### config.mk
export PLATFORM = asap7
export DESIGN_NAME = tx_arbiter
export DESIGN_NICKNAME = d
export VERILOG_FILES = /design/src/rtl/tx_arbiter_pkg.sv /design/src/rtl/tx_arbiter_rr_pick.sv /design/src/rtl/tx_arbiter.sv
export SDC_FILE = /design/constraint.sdc
export NUM_CORES = 1
export LEC_CHECK = 0
export ABC_AREA = 1
export BUFFER_PORTS_ARGS = -buffer_cell BUFx2_ASAP7_75t_R
export CORE_MARGIN = 3
export CORE_UTILIZATION = 57
export CORNER = TC
export CTS_CLUSTER_DIAMETER = 40
export DETAILED_ROUTE_END_ITERATION = 6
export GPL_TIMING_DRIVEN = 0
export HOLD_SLACK_MARGIN = 8.0
export PLACE_DENSITY_LB_ADDON = 0.2
export SYNTH_ARGS = -nofsm -noshare
export SYNTH_HDL_FRONTEND = slang
export SYNTH_SLANG_ARGS = --single-unit
### constraint.sdc
# times in ps, capacitances in fF
create_clock -name clk -period 590 [get_ports clk]
set_input_delay 88.5 -clock clk [delete_from_list [all_inputs] [get_ports clk]]
set_output_delay 88.5 -clock clk [all_outputs]
set_load 5 [all_outputs]
### src/rtl/tx_arbiter_pkg.sv
// rtl/tx_arbiter_pkg.sv - shared constants, FSM state codes and index-width helper for tx_arbiter
package tx_arbiter_pkg;

    localparam int N_REQ_DEF   = 4;
    localparam int DATA_W_DEF  = 7;
    localparam int TIMEOUT_DEF = 64;

    localparam logic [1:0] ST_IDLE      = 2'd0;
    localparam logic [1:0] ST_ISSUE     = 2'd1;
    localparam logic [1:0] ST_WAIT_ACK  = 2'd2;
    localparam logic [1:0] ST_WAIT_DONE = 2'd3;

    // Width of a requester index; never narrower than one bit
    function automatic int idx_width(input int n);
        return (n > 1) ? $clog2(n) : 1;
    endfunction

endpackage

### src/rtl/tx_arbiter_rr_pick.sv
// rtl/tx_arbiter_rr_pick.sv - combinational round-robin picker starting at ptr
module rr_pick
    import tx_arbiter_pkg::*;
#(
    parameter int N_REQ = N_REQ_DEF,
    parameter int IDX_W = idx_width(N_REQ)
) (
    input  logic [N_REQ-1:0] req,
    input  logic [IDX_W-1:0] ptr,
    output logic             valid,
    output logic [IDX_W-1:0] idx
);

    logic [IDX_W-1:0] pos;

    // Walk from farthest to nearest so the first set bit at or after ptr wins
    always_comb begin
        valid = 1'b0;
        idx   = '0;
        pos   = '0;
        for (int k = N_REQ - 1; k >= 0; k--) begin
            pos = (int'(ptr) + k >= N_REQ) ? IDX_W'(int'(ptr) + k - N_REQ)
                                           : IDX_W'(int'(ptr) + k);
            if (req[pos]) begin
                valid = 1'b1;
                idx   = pos;
            end
        end
    end

endmodule

### src/rtl/tx_arbiter.sv
// rtl/tx_arbiter.sv - round-robin transmit arbiter in front of a serial sender; watchdog under TX_ARBITER_TIMEOUT_EN
module tx_arbiter
    import tx_arbiter_pkg::*;
#(
    parameter int N_REQ   = N_REQ_DEF,
    parameter int DATA_W  = DATA_W_DEF,
    parameter int TIMEOUT = TIMEOUT_DEF
) (
    input  logic                    clk,
    input  logic                    rstN,
    input  logic [N_REQ-1:0]        req,
    input  logic [N_REQ*DATA_W-1:0] reqData,
    output logic [N_REQ-1:0]        done,
    output logic                    busy,
    output logic                    txStart,
    output logic [DATA_W-1:0]       txData,
    input  logic                    txSent,
    output logic                    err
);

    localparam int IDX_W = idx_width(N_REQ);

    logic [1:0]        state;
    logic [IDX_W-1:0]  ptr;
    logic [IDX_W-1:0]  winner;
    logic [IDX_W-1:0]  next_ptr;
    logic [IDX_W-1:0]  pick_idx;
    logic              pick_valid;
    logic [DATA_W-1:0] pick_data;
    logic              timeout_hit;
    logic              watchdog_fire;

    rr_pick #(
        .N_REQ (N_REQ),
        .IDX_W (IDX_W)
    ) u_rr_pick (
        .req   (req),
        .ptr   (ptr),
        .valid (pick_valid),
        .idx   (pick_idx)
    );

    assign next_ptr = (winner == IDX_W'(N_REQ - 1)) ? '0 : winner + IDX_W'(1);

    // Select the candidate winner's character from the packed request bus
    always_comb begin
        pick_data = '0;
        for (int i = 0; i < N_REQ; i++) begin
            if (pick_idx == IDX_W'(i)) begin
                pick_data = reqData[i*DATA_W +: DATA_W];
            end
        end
    end

`ifdef TX_ARBITER_TIMEOUT_EN
    localparam int CNT_W = $clog2(TIMEOUT + 2);

    logic [CNT_W-1:0] wait_cnt;
    logic             in_wait;

    assign in_wait = (state == ST_WAIT_ACK) || (state == ST_WAIT_DONE);

    // Count cycles spent waiting on the sender; restarts with every new grant
    always_ff @(posedge clk or negedge rstN) begin
        if (!rstN) begin
            wait_cnt <= '0;
        end else if (state == ST_IDLE && pick_valid) begin
            wait_cnt <= '0;
        end else if (in_wait) begin
            wait_cnt <= wait_cnt + CNT_W'(1);
        end
    end

    // Fires in the cycle whose increment would bring the count to TIMEOUT
    assign timeout_hit = in_wait && (wait_cnt == CNT_W'(TIMEOUT - 1));
`else
    assign timeout_hit = 1'b0;
`endif

    // A zero TIMEOUT leaves the watchdog inert even when it is built in
    assign watchdog_fire = timeout_hit && (TIMEOUT != 0);

    // Grant, strobe, handshake with the sender and retire the frame
    always_ff @(posedge clk or negedge rstN) begin
        if (!rstN) begin
            state  <= ST_IDLE;
            ptr    <= '0;
            winner <= '0;
            txData <= '0;
            done   <= '0;
        end else begin
            done <= '0;
            case (state)
                ST_IDLE: begin
                    if (pick_valid) begin
                        winner <= pick_idx;
                        txData <= pick_data;
                        state  <= ST_ISSUE;
                    end
                end
                ST_ISSUE: begin
                    state <= ST_WAIT_ACK;
                end
                ST_WAIT_ACK: begin
                    if (watchdog_fire) begin
                        ptr   <= next_ptr;
                        state <= ST_IDLE;
                    end else if (!txSent) begin
                        state <= ST_WAIT_DONE;
                    end
                end
                ST_WAIT_DONE: begin
                    if (watchdog_fire) begin
                        ptr   <= next_ptr;
                        state <= ST_IDLE;
                    end else if (txSent) begin
                        done  <= N_REQ'(1) << winner;
                        ptr   <= next_ptr;
                        state <= ST_IDLE;
                    end
                end
                default: begin
                    state <= ST_IDLE;
                end
            endcase
        end
    end

    assign busy    = (state != ST_IDLE);
    assign txStart = (state == ST_ISSUE);
    assign err     = watchdog_fire;

endmodule

* Word-level counts from Yosys, hierarchy flattened *
Cells that the tools add are included.
Widths: inputs -> output; s select.

operators by class
  add/sub/neg operators = 8
  magnitude comparators = 8
  equal/unequal tests = 10
  shift operators = 1
  multiplexer cells = 31
  reduce and logical (&&, ||, !) cells = 6

operators with widths
  cell                 count
  $mux 7               4
  $mux 2               12
  $lt 2x3->1 const B   4
  $eq 2x2->1 const B   5
  $ge 3x3->1 const B   3
  $bmux 1 s2           4
  $mux 1               8
  $mux 4               2
  $pmux 2 s4           1
  $sub 2x1->2 const B  4
  $add 2x2->3 const B  2
  $ne 2x2->1 const B   3
  $eq 2x1->1 const B   2
  $logic_not 2->1      2
  $reduce_and 2->1     2
  $shl 1x2->4 const A  1
  $add 2x1->3 const B  1
  $ge 2x3->1 const B   1
  $reduce_and 3->1     1
  $add 2x1->2 const B  1
  $reduce_bool 2->1    1

storage, ports and cells
  register bits = 17
  bits of input ports = 35
  word-level logic and storage cells = 69

* Logic depth before layout (Yosys ltp) *
Gate-level depths: netlist (run 1).

  depth in word-level cells = 14
  mapped depth = 11

* Cells and area by module *
A second synthesis (run 1) with hierarchy kept.

second synthesis, totals
  cell total of the unflattened synthesis = 171
  area total of the unflattened synthesis = 21.447 um^2

by module, submodules not included
  module      times used  cells each  area each (um^2)  seq. area each (um^2)
  tx_arbiter  1           127         16.942            6.444
  rr_pick     1           44          4.505             0.000

* Worst setup path before layout (run 1) *
Ideal clock, no wire load.

  path kind = flip-flop to flip-flop
  from = register ptr[0]
  to = register txData[6]
  arrival time = 299.4 ps
  required time = 565.2 ps
  slack = 265.8 ps
  cell stages (with the launch flop) = 12
  buffers on the path = 1
  cell sequence = DFFASRHQNx1 BUFx6f NAND2x1 NAND2x2 NAND2x1 AND2x2 INVx2 NOR2x1 OAI21x1 NOR2x1 NOR3x1 AOI21x1

on the way
  word-level cells in the longest chain between the ends = 14
  elaborated cells between the ends (all ways) = 40
  those cells by class = add/sub: 7; order compare: 4; eq/ne: 3; mux: 24; reduce/logical: 2

RTL lines
  what                                              RTL line                                            text
  start: declaration                                tx_arbiter.sv:24                                    logic [IDX_W-1:0] ptr;
  start signal: assignment                          tx_arbiter.sv:106                                   ptr <= next_ptr;
  start signal: assignment                          tx_arbiter.sv:114                                   ptr <= next_ptr;
  start signal: assignment                          tx_arbiter.sv:118                                   ptr <= next_ptr;
  $add 2x2->3                                       tx_arbiter_rr_pick.sv:22, tx_arbiter_rr_pick.sv:23
  $ge 3x3->1 / $sub 2x1->2 (equally long branches)  tx_arbiter_rr_pick.sv:22                            pos = (int'(ptr) + k >= N_REQ) ? IDX_W'(int'(ptr) + k - N_REQ)
  $mux 2                                            tx_arbiter_rr_pick.sv:22
  $bmux 1 s2                                        tx_arbiter_rr_pick.sv:24                            if (req[pos]) begin
  $mux 1 (not written as such)                      tx_arbiter_rr_pick.sv:24
  $mux 2 (4 in a row)                               tx_arbiter_rr_pick.sv:24
  $logic_not 2->1                                   tx_arbiter.sv:49                                    if (pick_idx == IDX_W'(i)) begin
  $mux 7 (4 in a row)                               tx_arbiter.sv:49
  end signal: assignment                            tx_arbiter.sv:97                                    txData <= pick_data;
  end: declaration                                  tx_arbiter.sv:16                                    output logic [DATA_W-1:0] txData,

Several ways; a longest one is shown, not always the timed one. The select of a mux whose other input is x is not followed.
A chain may end at the register's enable or synchronous reset.

* Worst setup path after layout (run 1) *
  from = register ptr[0]
  to = register txData[0]

Same word-level chain as after synthesis.

==> metrics.md, run 1 <==
| Metric | Value |
|---|---|
| Status | finished clean |
| Total CTS buffers | 3 |
| Initial Utilization | 0.611 |
| Area Overhead vs Synth | 27.2% |
| CTS resizes | 0 |
| IO Count | between 40 and 50 |
| Synth async-reset ratio | 1.00 |
| RSZ-0062 raised after global routing | no |
| PwrDens | approximately 13000 nW/um^2 |
| Skew final | 3.22 ps |
| Setup TNS | 0 ps |
| Post-route ant nets | 0 |
| Total Power | 0.331 mW |
| DRC violations left | 0 |
| Max VDD drop | 3.34 mV |
| Fraction of layout cells with a size suffix above 1 | 0.312 |
| Worst Setup Path Type | register to register |
| Hold_buf cts | 0 |
| Via count of the first global-routing pass | 1522 |
| R2R Path Start | ptr[0]$_DFFE_PN0P_ |
| Tcrit/Tclk final | 0.588 |
| Max_slew headroom | 0.760 |
| M4 routed WL | 63 um |
| Syn Inst Count | 183 |
| Remaining Overflow, GRT | 0 |
| First-pass GRT wire length | 707 um |
| Yosys reg bits | 17 |
| Mean Syn Cell Area | around 0.11 um^2 |
| Vias | 1580 |
| Antenna diodes | 0 |
| Core box area | approximately 34 um^2 |
| Pins over their slew limit | 0 |
| Clock latency on the worst-skew pair | ~44 ps |
| Clk slew on worst S/H paths | 28 ps |
| Worst Path Required | 617 ps |
| CTS sink cnt | 17 |
| Clock Path Buffers | 2 |
| Vias per cell | 5.41 |
| Sequential area share after synthesis | 0.310 |
| CP Capture Type | register |
| Layout Nets | 286 |
| Die height | roughly 12 um |
| R2R setup slack | between 200 and 250 ps |
| Hpwl dp | between 400 and 500 um |
| CTS H-tree depth | 1 |
| Reg2reg path depth | 10 |
| R2r endpoint | txData[0]$_DFFE_PN0P_ |
| Tmin final | 347 ps |
| Post-CTS Setup Inserts | 0 |
| Post-synthesis cell area | 20.8 um^2 |
| Yosys warnings | 1 |
| Fillcell total | 209 |
| CTS tree | done |
| Global Route Usage Sum | 0.0385 |
| Routed Wire Length | 453 um |
| Synth unique cells | 24 |
| Largest net degree at the start of global routing | 18 |
| Most frequent cells in the layout | 54 x BUFx2, 43 x INVx1, 34 x NOR2x1, 18 x AOI21x1 |
| Most common cell after layout, fill and taps aside | BUFx2 |
| Max-Cap Viols | 0 |
| Die ar. | 145 um^2 |
| Pre-CTS WS | 236 ps |
| Wire per inst | approximately 1.6 um |
| M2 WL | 155 um |
| Final setup violation count | 0 |
| DIE WIDTH | ~12 um |
| Critical path launch point type | register |
| Iter 0 DRT Violations | 24 |
| Root Buffer | BUFx2 |
| Fmax | ~2.9 GHz |
| Crit-path max FO | 10 |
| Hold WC Path Type | input pin to async pin |
| Port Buffers | 47 |
| LEAKAGE | 16.9 nW |
| Crit path arrival time | 374 ps |
| Ys flop type | DFFASRHQNx1 |
| Top routing layer in use | M5 |
| Number of core rows | 21 |
| Measured slew at the worst slew-check pin | between 70 and 80 ps |
| Wire length on M3 | 165 um |
| Final WS setup | 243 ps |
| Drt pass-1 iters | 2 |
| Hold Violations, Final | 0 |
| RePlAce Congestion | 0.494 |
-- cells in the mapped netlist, types with 3 or more instances --
cell / instances / area [um^2]
DFFASRHQNx1: 17 / 6.44
NOR2x1: 34 / 2.97
NOR3x1: 3 / 0.481
AOI21x1: 18 / 2.10
NOR2x2: 3 / 0.437
AND3x1: 5 / 0.437
BUFx2: 3 / 0.219
OAI21x1: 8 / 0.933
AND2x2: 6 / 0.525
NAND2x1: 11 / 0.962
AO21x1: 3 / 0.262
NAND2x2: 4 / 0.583
INVx2: 5 / 0.292
OAI22x1: 4 / 0.583
INVx1: 43 / 1.88
AND4x1: 4 / 0.408
-- worst max-delay path: stages, from the launching register on --
cell,delay [ps]
DFFASRHQNx1,89
BUFx6f,38
NAND2x2,19
AOI21x1,20
INVx1,18
OAI21x1,14
AOI21x1,29
OAI21x1,41
NOR2x1,22
NOR3x1,21
AOI21x1,14
-- cells by family after synthesis --
logic type	count (synthesis)	synth area share
xor+xnor	1	0.00772
compound gates	35	0.197
flops	17	0.310
other cells	2	0.00421
simple gates	74	0.352
buf+inv	54	0.129
-- metrics by stage --
step	hold slack, ps	area [um^2]	instances	utilization
finish	45.7	26.4	292	0.777
global route	45.3	26.4	292	0.777
CTS	46.6	26.4	292	0.777
detailed placement	60.8	26.1	288	0.768
global placement	60.3	26.1	288	0.768
floorplan	57.7	21.5	199	-
-- state kept, by name, summed over array words and instances, names as in the netlist --
signal / cells
ptr: 2
state: 2
txData: 7
winner: 2
done: 4
-- worst max-delay path by stage --
stage | from | to | cells after the start
6_report | ptr[0]$_DFFE_PN0P_ | txData[0]$_DFFE_PN0P_ | 10
3_5_place_dp | req[0] | txData[1]$_DFFE_PN0P_ | 12
3_3_place_gp | req[0] | txData[1]$_DFFE_PN0P_ | 12
2_1_floorplan | ptr[0]$_DFFE_PN0P_ | txData[6]$_DFFE_PN0P_ | 11
5_1_grt | ptr[0]$_DFFE_PN0P_ | txData[1]$_DFFE_PN0P_ | 11
4_1_cts | ptr[0]$_DFFE_PN0P_ | txData[6]$_DFFE_PN0P_ | 11
-- routing by layer --
| metal | vias to the layer above | GRT usage |
|---|---|---|
| M1 | 667 | - |
| M2 | 799 | 0.0728 |
| M3 | 85 | 0.0595 |
| M4 | 29 | 0.0213 |
| M5 | 0 | 0.0403 |
| M6 | 0 | 0 |
| M7 | - | 0 |
-- area by class of cell --
class / count / area, um^2 / share of cell area
Clock buffer: 4 / 0.292 / 0.0110
Tie cell: 18 / 0.787 / 0.0298
Sequential cell: 17 / 6.44 / 0.244
Tap cell: 42 / 1.22 / 0.0464
Buffer: 4 / 0.365 / 0.0138
Multi-Input combinational cell: 110 / 11.5 / 0.437
Timing Repair Buffer: 47 / 3.43 / 0.130
Inverter: 50 / 2.32 / 0.0878
-- where the power goes --
part	internal, mW	switching [mW]	total [mW]
clock network	0.00691	0.0101	0.0170
registers	0.0528	0.0113	0.0642
logic	0.0866	0.163	0.250
total	0.146	0.184	0.331
Note: power is estimated with default switching activity, not from simulation.
==> inputs of run 2 (changes only) <==
- CORE_UTILIZATION: 57 -> 53
- clock period: 590 -> 325 ps (I/O delays scaled with it)
==> metrics.md, run 2 (synthesis results as in run 1) <==
| Metric | Value |
|---|---|
| Clock latency on the worst-skew pair | 44 ps (about the same) |
| Top Registers | txData: 7 flops, done: 4 flops |
| CP Capture Type | register |
| Reg2reg path depth | 11 (+1) |
| Power share of the combinational group | 0.789 (+0.034) |
| Max_slew headroom | 0.753 (-0.00725) |
| Area Overhead vs Synth | 39.1% |
| Hold Violations, Final | 0 (unchanged) |
| R2R setup slack | -1 ps (-244 ps) |
| Power Internal | 0.352 mW (+140%) |
| Vias per cell | 5.32 (-1.7%) |
| Busiest layer in global routing | M2 |
| Max-Cap Viols | 0 (unchanged) |
| Clock Path Buffers | 2 (unchanged) |
| Initial Utilization | 0.563 (-0.0480) |
| Sequential Power Share | 0.153 (-0.041) |
| Largest net degree at the start of global routing | 18 (unchanged) |
| Total CTS buffers | 3 (unchanged) |
| CTS sink cnt | 17 (unchanged) |
| Pre-CTS WS | -24.6 ps (-261 ps) |
| M3 usage | 0.0688 (+0.00927) |
| Drt pass-1 iters | 3 (+1) |
| Root Buffer | BUFx2 |
| Core box area | 36.9 um^2 (+8.5%) |
| RSZ-0062 raised after global routing | yes |
| M2 global-route usage | 0.0728 (about the same) |
| Hold_ws | 21.1 ps (-24.6 ps) |
| Fraction of layout cells with a size suffix above 1 | 0.372 (+0.0602) |
| Iter 0 DRT Violations | 12 (-50%) |
| Clk pwr share | 0.058 (+0.007) |
| Routed Wire Length | 500 um (+10%) |
| Crit-path max FO | 7 (-3) |
| Max VDD drop | 8.90 mV (+170%) |
| Global Route Usage Sum | 0.0403 (+0.00179) |
| Total Power | 0.725 mW (+120%) |
| Number of core rows | 22 (+4.8%) |
| Wire per inst | 1.61 um (+4.0%) |
| Layout Nets | 302 (+5.6%) |
| R2r endpoint | txData[0]$_DFFE_PN0P_ |
| Tmin final | 326 ps (-20.7 ps) |
| DIE WIDTH | 12.3 um (+1.9%) |
| Pins over their slew limit | 0 (unchanged) |
| IO Count | 49 (unchanged) |
| Die ar. | 150 um^2 (+3.7%) |
| Remaining Overflow, GRT | 0 (unchanged) |
| Post-route ant nets | 0 (unchanged) |
| Fmax | 3.07 GHz (+6.4%) |
| Tcrit/Tclk final | 1.00 (+0.415) |
| Worst Path Required | 366 ps (-250 ps) |
| Vias | 1649 (+4.4%) |
| Max reg flops | 7 (unchanged) |
| Status | complete, but fails checks |
| DRC violations left | 0 (unchanged) |
| Critical path launch point type | register |
| PwrDens | 25100 nW/um^2 (+100%) |
| Worst Setup Path Type | register to register |
| Via count of the first global-routing pass | 1639 (+7.7%) |
| R2R Path Start | ptr[0]$_DFFE_PN0P_ |
| Die height | 12.3 um (+1.9%) |
| Hpwl dp | 414 um (+2.1%) |
| Core Util, Final | 0.783 (+0.00608) |
| Final WS setup | -1.04 ps (-244 ps) |
| Most common cell after layout, fill and taps aside | BUFx2 |
| RePlAce Congestion | 0.481 (-2.6%) |
| Most frequent cells in the layout | 55 x BUFx2, 43 x INVx1, 34 x NOR2x1, 18 x AOI21x1 |
| Sw Ratio | 0.514 (-0.0436) |
| Final setup violation count | 2 (+2) |
| Antenna diodes | 0 (unchanged) |
| Sw Pwr | 0.373 mW (+100%) |
| Largest Register | txData |
| LEAKAGE | 20.2 nW (+19%) |
| Crit path arrival time | 367 ps (-6 ps) |
| Hold WC Path Type | input pin to async pin |
| Global routing usage on M4 | 0.0183 (-0.00299) |
| First-pass GRT wire length | 766 um (+8.3%) |
| Measured slew at the worst slew-check pin | 79.1 ps (+2.32 ps) |
| Setup TNS | -1.54 ps (-1.54 ps) |
| Port Buffers | 47 (unchanged) |
| Failing checks | negative setup slack |
| CTS tree | done |
| Skew final | 2.28 ps (-0.940 ps) |
| CTS H-tree depth | 1 (unchanged) |
| Clk slew on worst S/H paths | 31 ps (+3 ps) |
-- run 2: changes by cell type in the layout (fill, tap and decap cells not counted) --
cell	previous run	this run
AND2x2	6	5
AND2x4	0	1
BUFx10	0	1
BUFx12f	0	1
BUFx2	54	55
BUFx3	0	9
BUFx6f	1	5
INVx2	5	4
INVx3	2	3
NAND2x1	11	8
NAND2x2	4	7
NAND3x1	2	0
NAND3x2	0	2
-- run 2: worst max-delay path by stage --
stage / start / endpoint / slack, ps / cells after the start
finish: ptr[0]$_DFFE_PN0P_ / txData[0]$_DFFE_PN0P_ / -1 / 11
detailed placement: ptr[0]$_DFFE_PN0P_ / txData[1]$_DFFE_PN0P_ / -25 / 11
global placement: ptr[0]$_DFFE_PN0P_ / txData[1]$_DFFE_PN0P_ / -19 / 11
global route: ptr[0]$_DFFE_PN0P_ / txData[1]$_DFFE_PN0P_ / -12 / 11
CTS: ptr[0]$_DFFE_PN0P_ / txData[1]$_DFFE_PN0P_ / -1 / 11
floorplan: ptr[0]$_DFFE_PN0P_ / txData[6]$_DFFE_PN0P_ / 0.8 / 11
-- run 2: final cells by class --
class	instances	area, um^2
Multi-Input combinational cell	110	12.0
Fill cell	190	8.00
Sequential cell	17	6.44
Timing Repair Buffer	63	5.09
Inverter	50	2.33
Tap cell	44	1.28
Tie cell	18	0.787
Buffer	4	0.481
Clock buffer	4	0.423
-- run 2: stage by stage --
stage	instance area [um^2]	cells
2_1_floorplan	21.5	199
3_3_place_gp	26.2	290
3_5_place_dp	26.2	290
4_1_cts	28.3	305
5_1_grt	28.9	310
6_report	28.9	310
-- run 2: what timing repair did --
item	4_1_cts	5_1_grt
endpoints found under the setup margin	7	7
hold buffers	1	1
cloned	0	0
pin swaps	13	12
setup buffers	10	4
gates resized for setup	5	3
hold endpoints to repair	17	1
-- run 2: per-layer routing --
metal / routed length (um) / part of all wire / up-vias
M1: - / - / 697
M2: 159 / 0.32 / 832
M3: 198 / 0.40 / 83
M4: 58 / 0.12 / 37
M5: 84 / 0.17 / 0
M6: 0 / 0 / 0
M7: 0 / 0 / -
-- run 2: critical path: stages (launching register included) --
cell and delay [ps]:
DFFASRHQNx1 65, BUFx6f 26, XOR2x2 44, INVx2 13, NAND2x1 15, NAND2x1 12, OAI21x1 19, NOR2x1 22
OAI21x1 45, NOR2x1 28, NOR3x1 19, AOI21x1 11
-- run 2: power by group through the flow --
stage	Sequential, mW	Combinational (mW)	Clock (mW)
floorplan	0.116	0.395	0
global placement	0.118	0.453	0
detailed placement	0.118	0.457	0
CTS	0.111	0.545	0.0423
global route	0.112	0.600	0.0443
finish	0.111	0.572	0.0421
==> inputs of run 3 (changes only) <==
- CORE_UTILIZATION: 53 -> 45
==> metrics.md, run 3 (synthesis results as in run 1) <==
| Metric | Value |
|---|---|
| Vias | 1679 (+1.8%) |
| Clk pwr share | 0.044 (-0.014) |
| Number of core rows | 24 (+9.1%) |
| Top Family by Delay on Critical Path | simple AND/OR/NAND/NOR gates |
| Hold WC Path Type | input pin to register |
| Max_slew headroom | 0.762 (+0.00971) |
| Largest Register | txData |
| Critical path launch point type | register |
| Die height | 12.8 um (+4.4%) |
| Final setup violation count | 0 (-2) |
| Port Buffers | 47 (unchanged) |
| PwrDens | 24700 nW/um^2 (-1.4%) |
| Vias per cell | 5.33 (+0.20%) |
| RSZ-0062 raised after global routing | yes |
| R2r endpoint | txData[0]$_DFFE_PN0P_ |
| Core Util, Final | 0.663 (-0.120) |
| Worst hold start | txSent |
| Most common cell after layout, fill and taps aside | BUFx2 |
| Measured slew at the worst slew-check pin | 76.0 ps (-3.11 ps) |
| Wire per inst | 1.59 um (-1.4%) |
| Worst Path Required | 353 ps (-13 ps) |
| R2R setup slack | 7 ps (+8 ps) |
| Max-Cap Viols | 0 (unchanged) |
| Iter 0 DRT Violations | 20 (+8) |
| Hold Path End | state[0]$_DFFE_PN0P_ |
| Hold Violations, Final | 0 (unchanged) |
| Max VDD drop | 4.97 mV (-44%) |
| Final WS setup | 6.78 ps (+7.82 ps) |
| WHS Path Cells | 2 |
| Root Buffer | BUFx2 |
| Hpwl dp | 429 um (+3.6%) |
| Tcrit/Tclk final | 0.979 (-0.0241) |
| Sw Pwr | 0.370 mW (-0.79%) |
| M2 WL | 166 um (+4.4%) |
| Fraction of layout cells with a size suffix above 1 | 0.375 (+0.00235) |
| CTS sink cnt | 17 (unchanged) |
| Most frequent cells in the layout | 55 x BUFx2, 43 x INVx1, 34 x NOR2x1, 18 x AOI21x1 |
| CP Capture Type | register |
| Placed cell area | 26.3 um^2 (+0.45%) |
| Worst-path cell chain | BUFx6f > XOR2x2 > OAI21x1 > NAND2x1 > OAI21x1 > BUFx6f > NAND2x2 > NAND3x2 > NOR2x1 > NOR3x1 > AOI21x1 |
| R2R Path Start | ptr[0]$_DFFE_PN0P_ |
| Final Non-Filler Cells | 315 (+1.6%) |
| Global Route Usage Sum | 0.0369 (-0.00335) |
| Die ar. | 164 um^2 (+8.9%) |
| Clock Path Buffers | 2 (unchanged) |
| Total CTS buffers | 3 (unchanged) |
| Area Overhead vs Synth | 39.7% |
| CTS H-tree depth | 1 (unchanged) |
| Pre-CTS WS | -20.5 ps (+4.14 ps) |
| Reg2reg path depth | 11 (unchanged) |
| Crit-path max FO | 7 (unchanged) |
| CTS tree | done |
| First-pass GRT wire length | 773 um (+0.91%) |
| Core box area | 43.7 um^2 (+19%) |
| CP max stage cell | DFFASRHQNx1 |
| Post-route ant nets | 0 (unchanged) |
| Crit path buffers/inverters | 2 (unchanged) |
| Clk slew on worst S/H paths | 29 ps (-3 ps) |
| Layout Nets | 303 (+0.33%) |
| DRC violations left | 0 (unchanged) |
| Worst Setup Path Type | register to register |
| DIE WIDTH | 12.8 um (+4.4%) |
| Power Internal | 0.348 mW (-1.3%) |
| Via count of the first global-routing pass | 1631 (-0.49%) |
| Fmax | 3.14 GHz (+2.5%) |
| Clock latency on the worst-skew pair | 45 ps (about the same) |
| Remaining Overflow, GRT | 0 (unchanged) |
| Design area | 29.0 um^2 (+0.40%) |
| Routed Wire Length | 501 um (+0.20%) |
| Drt pass-1 iters | 3 (unchanged) |
| Setup TNS | 0 ps (+1.54 ps) |
| Pins over their slew limit | 0 (unchanged) |
| LEAKAGE | 20.1 nW (-0.12%) |
| Slowest cell delay on critical path | 64 ps (about the same) |
| Fillcell total | 272 (+43%) |
| Placed Cells | 294 (+1.4%) |
| Tmin final | 318 ps (-7.82 ps) |
| Largest net degree at the start of global routing | 18 (unchanged) |
| RePlAce Congestion | 0.522 (+8.6%) |
| Sequential Power Share | 0.155 (+0.002) |
| Wire length on M3 | 223 um (+13%) |
| IO Count | 49 (unchanged) |
| Max reg flops | 7 (unchanged) |
| Antenna diodes | 0 (unchanged) |
| Skew final | 3.71 ps (+1.43 ps) |
| Top Registers | txData: 7 flops, done: 4 flops |
| Initial Utilization | 0.475 (-0.0882) |
| Status | finished clean |
| Sw Ratio | 0.515 (+0.00136) |
| Power share of the combinational group | 0.800 (+0.011) |
| Crit path arrival time | 347 ps (-21 ps) |
| M4 routed WL | 43 um (-26%) |
[run 3: cell types whose count changed in the layout (fill, tap and decap cells not counted), sizes merged]
| cell | change |
|---|---|
| BUF | +1 |
[run 3: per-layer routing]
metal,vias to the layer above,global-route usage,part of all wire
M1,700,-,-
M4,53,0.0126,0.086
M2,845,0.0701,0.33
M5,2,0.0332,0.13
M3,79,0.0667,0.45
M7,-,0,0
M6,0,0,0
[run 3: area by class of cell]
class / instances / area, um^2 / area share
multi-input combinational: 110 / 12.0 / 0.415
sequential: 17 / 6.44 / 0.222
tap: 48 / 1.40 / 0.0483
inverter: 50 / 2.35 / 0.0809
tie: 18 / 0.787 / 0.0271
timing repair buffer: 64 / 5.21 / 0.179
clock buffer: 4 / 0.292 / 0.0101
buffer: 4 / 0.481 / 0.0166
[run 3: worst max-delay path by stage]
| stage | to | start | depth (start not counted) | slack (ps) |
|---|---|---|---|---|
| after detailed placement | txData[1]$_DFFE_PN0P_ | ptr[0]$_DFFE_PN0P_ | 11 | -20 |
| final | txData[0]$_DFFE_PN0P_ | ptr[0]$_DFFE_PN0P_ | 11 | 7 |
| after floorplan | txData[6]$_DFFE_PN0P_ | ptr[0]$_DFFE_PN0P_ | 11 | 0.8 |
| after global placement | txData[1]$_DFFE_PN0P_ | ptr[0]$_DFFE_PN0P_ | 11 | -21 |
| after global routing | txData[1]$_DFFE_PN0P_ | ptr[0]$_DFFE_PN0P_ | 11 | -8 |
| after CTS | txData[1]$_DFFE_PN0P_ | ptr[0]$_DFFE_PN0P_ | 12 | 0.8 |
[run 3: repair_timing]
action                                  in CTS  in global routing
pin swaps                                   15                 16
endpoints found under the setup margin       7                  7
endpoints found under the hold margin       15                  0
gates resized for setup                      6                  3
setup buffers                                9                  6
hold buffers                                 1                  0
cloned                                       0                  1
[run 3: metrics by stage]
stage               hold WS (ps)  power [mW]
detailed placement          61.0       0.575
finish                      11.4       0.718
global route                10.0       0.750
CTS                         11.0       0.691
global placement            59.2       0.573
floorplan                   27.6       0.511
[run 3: power by group through the flow]
stage	Clock (mW)	Combinational (mW)	Sequential [mW]
after floorplan	0	0.395	0.116
after global placement	0	0.455	0.118
after detailed placement	0	0.457	0.118
after CTS	0.0321	0.547	0.112
after global routing	0.0337	0.604	0.113
final	0.0319	0.574	0.112
[run 3: worst reg2reg max path, delay by kind of cell, from the launching register on]
kind                      cells  stage delay, ps
and+or+nand+nor               5              98
DFF                           1              64
AOI/OAI and AO/OA             3              48
buffers and inverters         2              47
xor gates and xnor gates      1              45
